--- src/rtl/msk_ct_out_buffer.sv ---
// Masked ciphertext output buffer.
// Collects 128-bit masked ciphertexts (d shares per bit) from the masked core
// and hands them downstream as four 32-bit masked words. Share groups are
// never recombined: storage, word selection and output all move whole
// d-share groups. A reservation counter tracks launched encryptions so the
// core only starts work whose result is guaranteed a slot.
//
// Handshake: a word moves downstream in every cycle where out_valid and
// out_ready are both high. out_valid never waits on out_ready, and out_data
// and out_last stay stable while out_valid is high and out_ready is low.
module msk_ct_out_buffer #(
  parameter int d     = 2,
  parameter int DEPTH = 2
) (
  input  logic              clk,
  input  logic              nrst,
  input  logic              launch,
  output logic              credit_ok,
  input  logic              in_valid,
  input  logic [128*d-1:0]  in_data,
  output logic              out_valid,
  input  logic              out_ready,
  output logic [32*d-1:0]   out_data,
  output logic              out_last,
  output logic              err
);

  localparam int EW = 128 * d;
  localparam int WW = 32 * d;
  localparam int PW = (DEPTH > 1) ? $clog2(DEPTH) : 1;
  localparam int CW = $clog2(DEPTH + 1);
  localparam logic [PW-1:0] LAST_PTR = PW'(DEPTH - 1);
  localparam logic [CW:0]   DEPTH_W  = (CW + 1)'(DEPTH);

  logic [EW-1:0] mem [DEPTH];
  logic [PW-1:0] wp;
  logic [PW-1:0] rp;
  logic [CW-1:0] cnt;
  logic [CW-1:0] res;
  logic [1:0]    widx;
  logic          err_q;

  logic [CW:0]   occ;
  logic          full;
  logic          res_zero;
  logic          hs;
  logic          pop;
  logic          cap;
  logic          ovf;
  logic          launch_ok;
  logic          res_dec;
  logic          err_set;
  logic [EW-1:0] cur;
  logic [WW-1:0] word;

  // Ring pointer advance modulo DEPTH.
  function automatic logic [PW-1:0] next_ptr(input logic [PW-1:0] p);
    return (p == LAST_PTR) ? '0 : p + PW'(1);
  endfunction

  // Credit counts both stored entries and encryptions still in flight.
  assign occ       = {1'b0, cnt} + {1'b0, res};
  assign credit_ok = (occ < DEPTH_W);

  assign full      = ({1'b0, cnt} == DEPTH_W);
  assign res_zero  = (res == '0);
  assign out_valid = (cnt != '0);
  assign hs        = out_valid & out_ready;
  // Final word of the head entry leaves: that entry's slot is freed.
  assign pop       = hs & (widx == 2'd3);
  // A full buffer still accepts a ciphertext when its head leaves this cycle.
  assign cap       = in_valid & (~full | pop);
  assign ovf       = in_valid & full & ~pop;

  assign launch_ok = launch & credit_ok;
  assign res_dec   = in_valid & ~res_zero;

  // Protocol violations: launch without credit, unreserved ciphertext, overflow.
  assign err_set   = (launch & ~credit_ok) | (in_valid & res_zero) | ovf;

  assign cur       = mem[rp];

  // Word selection on whole share groups of the head entry.
  always_comb begin
    word = '0;
    case (widx)
      2'd0: word = cur[0*WW +: WW];
      2'd1: word = cur[1*WW +: WW];
      2'd2: word = cur[2*WW +: WW];
      2'd3: word = cur[3*WW +: WW];
      default: word = '0;
    endcase
  end

  // Empty buffer drives the all-zero sharing rather than stale data.
  assign out_data = out_valid ? word : '0;
  assign out_last = out_valid & (widx == 2'd3);
  assign err      = err_q;

  // Ring pointers, occupancy and word index.
  always_ff @(posedge clk) begin
    if (!nrst) begin
      wp   <= '0;
      rp   <= '0;
      cnt  <= '0;
      widx <= '0;
    end else begin
      if (cap) wp <= next_ptr(wp);
      if (pop) rp <= next_ptr(rp);
      if (hs)  widx <= widx + 2'd1;
      case ({cap, pop})
        2'b10:   cnt <= cnt + CW'(1);
        2'b01:   cnt <= cnt - CW'(1);
        default: cnt <= cnt;
      endcase
    end
  end

  // Reservation counter: launches in flight whose ciphertext is still due.
  always_ff @(posedge clk) begin
    if (!nrst) begin
      res <= '0;
    end else begin
      case ({launch_ok, res_dec})
        2'b10:   res <= res + CW'(1);
        2'b01:   res <= res - CW'(1);
        default: res <= res;
      endcase
    end
  end

  // Entry storage: departing entries are wiped to zero; a coincident capture
  // into the same slot (full ring, wp == rp) is written last and wins.
  always_ff @(posedge clk) begin
    if (!nrst) begin
      for (int i = 0; i < DEPTH; i++) mem[i] <= '0;
    end else begin
      if (pop) mem[rp] <= '0;
      if (cap) mem[wp] <= in_data;
    end
  end

  // Sticky error flag, cleared only by reset.
  always_ff @(posedge clk) begin
    if (!nrst) begin
      err_q <= 1'b0;
    end else if (err_set) begin
      err_q <= 1'b1;
    end
  end

endmodule
--- config.mk ---
export PLATFORM = ihp-sg13g2
export DESIGN_NAME = msk_ct_out_buffer
export DESIGN_NICKNAME = d
export VERILOG_FILES = /design/src/rtl/msk_ct_out_buffer.sv
export SDC_FILE = /design/constraint.sdc
export NUM_CORES = 1
export LEC_CHECK = 0
export ABC_AREA = 1
export BUFFER_PORTS_ARGS = -buffer_cell sg13g2_buf_4
export CAP_MARGIN = 15
export CORE_MARGIN = 24
export CORE_UTILIZATION = 30
export CTS_CLUSTER_DIAMETER = 40
export DETAILED_ROUTE_END_ITERATION = 6
export PLACE_DENSITY = 0.48
export SLEW_MARGIN = 10
export SYNTH_ARGS = -nofsm -noshare
export SYNTH_HDL_FRONTEND = slang
export SYNTH_SLANG_ARGS = --single-unit
--- constraint.sdc ---
create_clock -name clk -period 2.1 [get_ports clk]
set_input_delay 0.105 -clock clk [delete_from_list [all_inputs] [get_ports clk]]
set_output_delay 0.105 -clock clk [all_outputs]
set_load 0.005 [all_outputs]
--- ihp-sg13g2_excerpts/config.mk ---
# Some lines of ihp-sg13g2/config.mk
# The design's config.mk overrides what is set with ?=.
export DONT_USE_CELLS += \
sg13g2_lgcp_1 \
sg13g2_sighold \
sg13g2_slgcp_1 \
sg13g2_dfrbp_2
export IO_PLACER_V ?= Metal2
export IO_PLACER_H ?= Metal3
export MIN_ROUTING_LAYER    ?= Metal2
export MAX_ROUTING_LAYER    ?= Metal5
--- ihp-sg13g2_excerpts/tech.lef ---
# Some lines of ihp-sg13g2/lef/sg13g2_tech.lef
LAYER Metal1
  TYPE ROUTING ;
  DIRECTION HORIZONTAL ;
  PITCH 0.42 ;
  WIDTH 0.16 ;
END Metal1
LAYER Metal2
  TYPE ROUTING ;
  DIRECTION VERTICAL ;
  PITCH 0.48 ;
  WIDTH 0.20 ;
END Metal2
LAYER Metal3
  TYPE ROUTING ;
  DIRECTION HORIZONTAL ;
  PITCH 0.42 ;
  WIDTH 0.20 ;
END Metal3
LAYER Metal4
  TYPE ROUTING ;
  DIRECTION VERTICAL ;
  PITCH 0.48 ;
  WIDTH 0.20 ;
END Metal4
LAYER Metal5
  TYPE ROUTING ;
  DIRECTION HORIZONTAL ;
  PITCH 0.42 ;
  WIDTH 0.20 ;
END Metal5
# Some lines of ihp-sg13g2/lef/sg13g2_stdcell.lef
SITE CoreSite
  CLASS CORE ;
  SIZE 0.48 BY 3.78 ;
END CoreSite
--- ihp-sg13g2_excerpts/setRC.tcl ---
# Some lines of ihp-sg13g2/setRC.tcl
# Resistance in kohm and capacitance in pF, per um of wire. Final timing uses extracted values instead.
set_layer_rc -layer Metal2 -resistance 2.53519E-03 -capacitance 1.69121E-04
set_layer_rc -layer Metal3 -resistance 1.54329E-03 -capacitance 1.82832E-04
set_layer_rc -layer Metal4 -resistance 6.31424E-04 -capacitance 1.66454E-04
set_layer_rc -layer Metal5 -resistance 6.84051E-04 -capacitance 8.57431E-05
set_wire_rc -signal -resistance 2.07259E-03 -capacitance 1.73072E-04
set_wire_rc -clock -resistance 2.48603E-03 -capacitance 1.44812E-04
--- ihp-sg13g2_excerpts/cells.lib ---
/* Parts of the Liberty data used for synthesis and timing (excerpt, values as in the source).
   Cells: for some kinds of gate, the type with the most instances after synthesis. Some cells of
   the worst setup path after layout are included. Delay tables are given for some arcs of that
   path, cut to the rows and columns near its slews and loads. Further tables are examples, with
   their first few index points only. Other cells, attributes and tables are omitted. */
/* ihp-sg13g2/lib/sg13g2_stdcell_typ_1p20V_25C.lib */
library (sg13g2_stdcell_typ_1p20V_25C) {
  delay_model : table_lookup;
  capacitive_load_unit (1,pf);
  leakage_power_unit : "1pW";
  time_unit : "1ns";
  voltage_unit : "1V";
  input_threshold_pct_fall : 50;
  input_threshold_pct_rise : 50;
  nom_temperature : 25;
  nom_voltage : 1.2;
  output_threshold_pct_fall : 50;
  output_threshold_pct_rise : 50;
  slew_lower_threshold_pct_fall : 20;
  slew_lower_threshold_pct_rise : 20;
  slew_upper_threshold_pct_fall : 80;
  slew_upper_threshold_pct_rise : 80;
  operating_conditions (sg13g2_stdcell_typ_1p20V_25C) {
    process : 1;
    temperature : 25;
    voltage : 1.2;
  }
  lu_table_template (TIMING_DELAY_7x7ds1) {
    variable_1 : input_net_transition;
    variable_2 : total_output_net_capacitance;
  }
  power_lut_template (passive_POWER_7x1ds1) {
    variable_1 : input_transition_time;
  }
  cell (sg13g2_and3_1) {
    area : 12.7008;
    pin (X) {
      direction : "output";
      function : "(A*B*C)";
      timing () {
        related_pin : "B";
        timing_sense : positive_unate;
        timing_type : combinational;
        cell_fall (TIMING_DELAY_7x7ds1) {
          index_1 ("0.0186, 0.0966");
          index_2 ("0.001, 0.0234");
          values ( \
            "0.0656577, 0.1233", \
            "0.102498, 0.161188" \
          );
        }
      }
    }
    pin (A) {
      direction : "input";
      capacitance : 0.00253572;
      rise_capacitance : 0.0025286;
      fall_capacitance : 0.00254283;
    }
    pin (B) {
      direction : "input";
      capacitance : 0.00251441;
      rise_capacitance : 0.00255653;
      fall_capacitance : 0.00247229;
    }
    pin (C) {
      direction : "input";
      capacitance : 0.00252248;
      rise_capacitance : 0.00257661;
      fall_capacitance : 0.00246835;
    }
  }
  cell (sg13g2_buf_4) {
    area : 14.5152;
    pin (X) {
      direction : "output";
      function : "A";
      timing () {
        related_pin : "A";
        timing_sense : positive_unate;
        timing_type : combinational;
        cell_rise (TIMING_DELAY_7x7ds1) {
          index_1 ("0.0966, 0.174, 0.3294");
          index_2 ("0.001, 0.0936");
          values ( \
            "0.112562, 0.189354", \
            "0.142069, 0.221334", \
            "0.186016, 0.270647" \
          );
        }
      }
    }
    pin (A) {
      direction : "input";
      capacitance : 0.00370215;
      rise_capacitance : 0.0038592;
      fall_capacitance : 0.00354511;
    }
  }
  cell (sg13g2_dfrbpq_1) {
    area : 48.9888;
    cell_leakage_power : 510.516;
    pin (Q) {
      direction : "output";
      function : "IQ";
    }
    pin (CLK) {
      direction : "input";
      capacitance : 0.00276968;
      rise_capacitance : 0.00296935;
      fall_capacitance : 0.00253673;
      internal_power () {
        rise_power (passive_POWER_7x1ds1) {
          index_1 ("0.0186, 0.0966, 0.174");
          values ( \
            "0.0110468, 0.0106605, 0.0106869" \
          );
        }
      }
    }
    pin (D) {
      direction : "input";
      capacitance : 0.00141962;
      rise_capacitance : 0.00140953;
      fall_capacitance : 0.00142972;
    }
    pin (RESET_B) {
      direction : "input";
      capacitance : 0.00508666;
      rise_capacitance : 0.00509659;
      fall_capacitance : 0.00507838;
    }
    ff (IQ,IQN) {
      clear : "RESET_B'";
      clocked_on : "CLK";
      next_state : "D";
    }
  }
  cell (sg13g2_dfrbpq_2) {
    area : 50.8032;
    pin (Q) {
      direction : "output";
      function : "IQ";
      timing () {
        related_pin : "CLK";
        timing_sense : non_unate;
        timing_type : rising_edge;
        cell_rise (TIMING_DELAY_7x7ds1) {
          index_1 ("0.0186, 0.0966");
          index_2 ("0.0468, 0.078, 0.1296");
          values ( \
            "0.239245, 0.282804, 0.354412", \
            "0.276785, 0.320311, 0.392013" \
          );
        }
      }
    }
    pin (CLK) {
      direction : "input";
      capacitance : 0.00277906;
      rise_capacitance : 0.00297907;
      fall_capacitance : 0.00254571;
    }
    pin (D) {
      direction : "input";
      capacitance : 0.00142328;
      rise_capacitance : 0.00141333;
      fall_capacitance : 0.00143324;
    }
    pin (RESET_B) {
      direction : "input";
      capacitance : 0.00513072;
      rise_capacitance : 0.00514108;
      fall_capacitance : 0.00512209;
    }
    ff (IQ,IQN) {
      clear : "RESET_B'";
      clocked_on : "CLK";
      next_state : "D";
    }
  }
  cell (sg13g2_nand2_1) {
    area : 7.2576;
    cell_leakage_power : 81.2456;
    pin (Y) {
      direction : "output";
      function : "!(A*B)";
    }
    pin (A) {
      direction : "input";
      capacitance : 0.00288593;
      rise_capacitance : 0.00292764;
      fall_capacitance : 0.00284422;
    }
    pin (B) {
      direction : "input";
      capacitance : 0.00297812;
      rise_capacitance : 0.00309603;
      fall_capacitance : 0.0028602;
    }
  }
  cell (sg13g2_nor2b_1) {
    area : 9.072;
    cell_leakage_power : 130.258;
    pin (Y) {
      direction : "output";
      function : "!(A+!B_N)";
    }
    pin (A) {
      direction : "input";
      capacitance : 0.00292348;
      rise_capacitance : 0.00299738;
      fall_capacitance : 0.00284958;
    }
    pin (B_N) {
      direction : "input";
      capacitance : 0.00226593;
      rise_capacitance : 0.00229613;
      fall_capacitance : 0.00223574;
    }
  }
  cell (sg13g2_nor3_1) {
    area : 9.072;
    pin (Y) {
      direction : "output";
      function : "!(A+B+C)";
      timing () {
        related_pin : "C";
        timing_sense : negative_unate;
        timing_type : combinational;
        cell_rise (TIMING_DELAY_7x7ds1) {
          index_1 ("0.0186, 0.0966");
          index_2 ("0.001, 0.0234");
          values ( \
            "0.05497, 0.255903", \
            "0.079928, 0.28532" \
          );
        }
      }
    }
    pin (A) {
      direction : "input";
      capacitance : 0.00301098;
      rise_capacitance : 0.00297013;
      fall_capacitance : 0.00305182;
    }
    pin (B) {
      direction : "input";
      capacitance : 0.00302226;
      rise_capacitance : 0.00301265;
      fall_capacitance : 0.00303188;
    }
    pin (C) {
      direction : "input";
      capacitance : 0.00289876;
      rise_capacitance : 0.00297618;
      fall_capacitance : 0.00282134;
    }
  }
}
== Word level (Yosys, flattened, before mapping) ==
Memory sizes are Yosys's and may differ from the RTL's. A register that Yosys moved wholly into a read port is not among the register bits.
Cells that the tools add are included.
Widths: inputs -> output; s select.

* RAM bits: 512
* Input port bits: 261
* Memories: 1
* Bits in registers: 9
* Output and inout bits: 68

{| class="wikitable"
|+ Memory list
! name !! words !! width !! rd ports !! clocked after Yosys merged registers in !! write ports !! line !! source
|-
| mem || 2 || 256 || 1 || 1 || 2 || 35 || <nowiki>logic [EW-1:0] mem [DEPTH];</nowiki>
|}

* Magnitude comparators: 1
* Equal/unequal tests: 8
* Mux-type cells: 21
* $add $sub $neg: 8
* Bitwise gates (word level): 17
* Reductions and logical operators: 7

{| class="wikitable"
|+ Operators by type and width
! operator !! number
|-
| $mux 256 || 2
|-
| $reduce_or 256->1 || 2
|-
| $pmux 64 s4 || 1
|-
| $mux 64 || 1
|-
| $mux 1 || 15
|-
| $and 1x1->1 || 10
|-
| $eq 2x2->1 const B || 5
|-
| $pmux 2 s2 || 2
|-
| $add 2x1->2 const B || 3
|-
| $eq 2x1->1 const B || 3
|-
| $reduce_bool 2->1 || 3
|-
| $logic_not 2->1 || 2
|-
| $not 1->1 || 4
|-
| $sub 2x1->2 const B || 2
|-
| $add 2x2->3 || 1
|-
| $lt 3x2->1 const B || 1
|-
| $or 1x1->1 || 3
|-
| $add 1x1->1 const B || 2
|}

== Depth between registers and ports, before layout ==
* Depth after elaboration: 10
* Mapped depth: 14
* Mapped depth without buffers: 8

== Least setup slack after synthesis ==
Ideal clock, no wire load.

* Path type: reg2reg
* Start point: reg cnt[0]
* End point: mem mem[1][15] in the netlist's numbering
* Setup slack: 887 ps
* Data arrival time: 1096 ps
* Buffers on the path: 6
* Required time: 1983 ps
* Clock period less this slack: 1213 ps
* Cell stages (with the launch flop): 15
* Cell sequence: dfrbpq_1 -> buf_8 -> nor2_2 -> buf_8 -> nor2b_2 -> nand2_2 -> buf_8 -> nand2_2 -> nand3_1 -> buf_8 -> inv_16 -> buf_16 -> buf_16 -> nand2_2 -> nand2_1

{| class="wikitable"
|+ RTL lines
! item !! line !! source
|-
| from (decl) || 38 || <nowiki>logic [CW-1:0] cnt;</nowiki>
|-
| from (signal assigned) || 112 || <nowiki>2'b10: cnt <= cnt + CW'(1);</nowiki>
|-
| from (signal assigned) || 113 || <nowiki>2'b01: cnt <= cnt - CW'(1);</nowiki>
|-
| from (signal assigned) || 114 || <nowiki>default: cnt <= cnt;</nowiki>
|-
| to (decl) || 35 ||
|}

== Cells and area after synthesis, for the excerpt's cell types ==
{| class="wikitable"
|+ Instances and area
! cell type !! number !! total area (um^2)
|-
| nand2_1 || 679 || 4927.9
|-
| dfrbpq_1 || 522 || 25572.2
|-
| nor2b_1 || 139 || 1261.0
|-
| buf_4 || 33 || 479.0
|-
| nor3_1 || 32 || 290.3
|-
| and3_1 || 19 || 241.3
|-
| types not in the excerpt (23) || 1672 || 18747.1
|-
| total || 3096 || 51518.8
|}

== Worst setup path after layout, arc by arc ==
Loads are pin plus wire capacitance. Wire resistance can move a delay away from a plain table lookup.

* Path type: reg2out
* Clock arrival at the launching flip-flop: 0.4154 ns

{| class="wikitable"
|+ Arc by arc
! cell type !! timing arc !! edges !! input wire delay (ns) !! slew at the input (ns) !! fanout !! load (pF) !! cell delay (ns) !! arrival at the output (ns)
|-
| dfrbpq_2 || CLK -> Q || rise -> rise || 0.0000 || 0.0203 || 7 || 0.0565 || 0.2521 || 0.6675
|-
| buf_4 || A -> X || rise -> rise || 0.0002 || 0.1210 || 8 || 0.0729 || 0.1792 || 0.8469
|-
| buf_2 || A -> X || rise -> rise || 0.0018 || 0.0900 || 8 || 0.0562 || 0.1736 || 1.0223
|-
| buf_2 || A -> X || rise -> rise || 0.0002 || 0.1208 || 6 || 0.0549 || 0.1832 || 1.2058
|-
| a21oi_1 || B1 -> Y || rise -> fall || 0.0003 || 0.1189 || 1 || 0.0032 || 0.0556 || 1.2616
|-
| and3_1 || B -> X || fall -> fall || 0.0000 || 0.0454 || 1 || 0.0039 || 0.0857 || 1.3474
|-
| nor3_1 || C -> Y || fall -> rise || 0.0000 || 0.0251 || 1 || 0.0210 || 0.2362 || 1.5835
|-
| buf_4 || A -> X || rise -> rise || 0.0008 || 0.2928 || 1 || 0.0100 || 0.1838 || 1.7682
|}

* Data arrival time: 1.7683 ns
* Required time: 1.9950 ns
* Setup slack: 0.2267 ns

==> results.sh <==
export IMPL_wl_mm=148
export IMPL_grt_first_pass_wirelength_mm=216
export IMPL_vias_per_cell=5.57
export IMPL_dieArea_mm2=0.214
export IMPL_hold_depth=4
export IMPL_drc=0
export IMPL_yosys_warnings=1
export IMPL_period_needed_ps=1870
export IMPL_drv_fanout=1
export IMPL_violations="fanout limit"
export IMPL_start_util_pct=30.5
export IMPL_cts_sinks=522
export IMPL_wl_metal4_mm=2.53
export IMPL_seq_area_frac_synth_pct=49.6
export IMPL_die_w_um=462
export IMPL_power_frac_seq_pct=39.1
export IMPL_drive_gt1_share_pct=20.3
export IMPL_final_core_util_pct=43.4
export IMPL_clkLatencyLatePin_ps=420
export IMPL_gp_congestion=0.513
export IMPL_final_common_cell="nand2_1"
export IMPL_cts_buffer_depth=4
export IMPL_cp_required_ps=2000
export IMPL_worstMarginPinSlew_ps=335
export IMPL_routed_via_count=26100
export IMPL_wl_metal3_mm=70.3
export IMPL_fin_setup_tns_ps=0
export IMPL_core_area_mm2=0.169
export IMPL_endpoint_kind="output port"
export IMPL_grt_max_degree=17
export IMPL_hold_viol=0
export IMPL_crit_path_start_kind="flop"
export IMPL_hold_start="in_data[207]"
export IMPL_insertedDiodeCount=0
export IMPL_maxCapViolCount=0
export IMPL_vdd_ir_drop_max_v=0.0120
export IMPL_pwr_share_clk_pct=53.9
export IMPL_fmax_mhz=534
export IMPL_fin_hold_ws_ps=233
export IMPL_synth_top_area_share_pct=49.6
export IMPL_drt_iter0_markers=1327
export IMPL_rows=108
export IMPL_syn_avg_cell_area_um2=16.6
export IMPL_worst_path_max_delay_cell="dfrbpq_2"
export IMPL_dr_pass1_iters=5
export IMPL_yosysTopAreaCell="dfrbpq_1"
export IMPL_fin_area_mm2=0.0734
export IMPL_place_ws_ps=243
export IMPL_post_place_cells=4134
export IMPL_wl_metal2_mm=75.1
export IMPL_slew_viol_final=0
export IMPL_syn_inst=3096
export IMPL_cp_max_fo=8
export IMPL_grt_pass1_vias=27900
export IMPL_hold_path_class="input pin to flop"
export IMPL_p_leak_nw=6540
export IMPL_netlist_cell_type_count=29
export IMPL_crit_arrival_ps=1770
export IMPL_reg2reg_slack_ps=290
export IMPL_synth_area_leaders="dfrbpq_1, nand3_1, nand2_1, nand4_1, buf_8"
export IMPL_cts_buffers=189
export IMPL_crit_chain="buf_4 > buf_2 > buf_2 > a21oi_1 > and3_1 > nor3_1 > buf_4"
export IMPL_grt_antenna_before_repair=1
export IMPL_setup_viol=0
export IMPL_finalPower_mw=37.0
export IMPL_track_usage_pct=8.83
export IMPL_cts_htree_levels=5
export IMPL_synth_flop_cell="dfrbpq_1"
export IMPL_cts_tree="built"
export IMPL_place_hpwl_mm=114
export IMPL_comb_power_share_pct=7.0
export IMPL_cts_root_buffer="buf_16"
export IMPL_power_switching_mw=6.76
export IMPL_area_growth_pct=42.4
export IMPL_regToRegStartpoint="cnt[0]"
export IMPL_p_int_mw=30.2
export IMPL_fill_cells=10300
export IMPL_status="finished with violations"
export IMPL_fin_crit_sh_pct=89.2
export IMPL_relSlewSlack_pct=86.6
export IMPL_io_buffers=328
export IMPL_max_stage_delay_ps=250
export IMPL_nNetsFinal=4852
export IMPL_rr_worst_depth=11
export IMPL_ys_ff_latch=522
export IMPL_switching_share_pct=18.3
export IMPL_crit_type="flop to output port"
export IMPL_final_setup_worst_slack_ps=227
export IMPL_routedWlPerCell_um=31.5
export IMPL_holdPathEnd="mem[1][207]"
export IMPL_fin_cells=4692
export IMPL_final_cell_mix="nand2_1, nand3_1, tiehi"
export IMPL_die_h_um=462
export IMPL_path_clk_slew_ps=20
export IMPL_ios=329
export IMPL_overflow=0
export IMPL_path_buf_inv=4
export IMPL_powerDensity_mw_per_mm2=504
export IMPL_cp_top_family="buffers and inverters"
export IMPL_clock_skew_ps=26.7
export IMPL_placed_area_mm2=0.0586
export IMPL_ant_nets=0
export IMPL_taps=0
export IMPL_synth_area_mm2=0.0515
export IMPL_r2r_end="mem[1][250]"
-- state kept, by name, indices dropped and copies added, names as in the netlist, named ones only --
| name | cells |
|---|---|
| mem | 512 |
| cnt | 2 |
| res | 2 |
| widx | 2 |
| err | 1 |
| rp | 1 |
| wp | 1 |
-- timing repair --
item,CTS,global route
endpoints found under the setup margin,53,64
setup buffers,2,4
hold buffers,259,1
pin swaps,0,3
gates resized for setup,35,62
hold endpoints to repair,518,1
-- cells in the mapped netlist, types with 19 or more instances --
library cell	instances
nand4_1	259
nand3_1	557
buf_4	33
nor2_1	22
inv_1	50
nand2_2	203
buf_2	46
a221oi_1	29
a22oi_1	78
o21ai_1	36
nor3_1	32
nand2_1	679
buf_8	111
and3_1	19
buf_16	31
buf_1	93
dfrbpq_1	522
a21oi_1	115
nor2b_1	139
nor4_1	33
-- worst register-to-register path, stage delays in order (launching register included) --
cell and delay, ps:
dfrbpq_1 220, nor2_2 130, nor2b_2 60, nand2_2 40, buf_1 160, inv_4 70
a21oi_1 210, buf_2 220, buf_1 190, buf_1 220, nand3_1 120, nand2_1 40
-- power by group through the flow --
stage / Clock [mW] / Sequential, mW / Combinational [mW]
6_report: 19.9 / 14.5 / 2.57
5_1_grt: 20.6 / 14.5 / 2.85
3_3_place_gp: 0 / 14.5 / 2.23
3_5_place_dp: 0 / 14.5 / 2.23
4_1_cts: 20.0 / 14.5 / 2.56
2_1_floorplan: 0 / 14.5 / 1.44
-- cell families after synthesis --
logic type             Yosys count  share of synthesized area [%]
and+or+nand+nor               1947                           33.7
DFF                            522                           49.6
buffers and inverters          367                           11.5
AOI/OAI and AO/OA              259                           5.15
other                            1                         0.0141
-- metal layers --
layer	vias up	track usage, %	share of wire [%]
Metal1	13700	-	-
Metal2	12000	20.3	51
Metal3	400	15.4	48
Metal4	4	0.0231	1.7
Metal5	-	0	0.013
-- layout make-up --
class / count / area, um2 / area share (%)
multi-input combinational: 2206 / 20200 / 27.5
inverter: 53 / 341 / 0.465
clock buffer: 224 / 9680 / 13.2
clock inverter: 68 / 437 / 0.596
tie: 522 / 3790 / 5.16
timing repair buffer: 1097 / 13400 / 18.2
sequential: 522 / 25600 / 34.9
-- worst max-delay path by stage --
stage	endpoint	slack [ps]	cells after the start
finish	out_data[18]	230	7
global route	out_data[11]	-30	10
CTS	out_data[47]	20	10
detailed placement	out_data[28]	240	10
global placement	out_data[28]	240	10
floorplan	mem[1][15]	890	14
(Power assumes the default switching activity.)
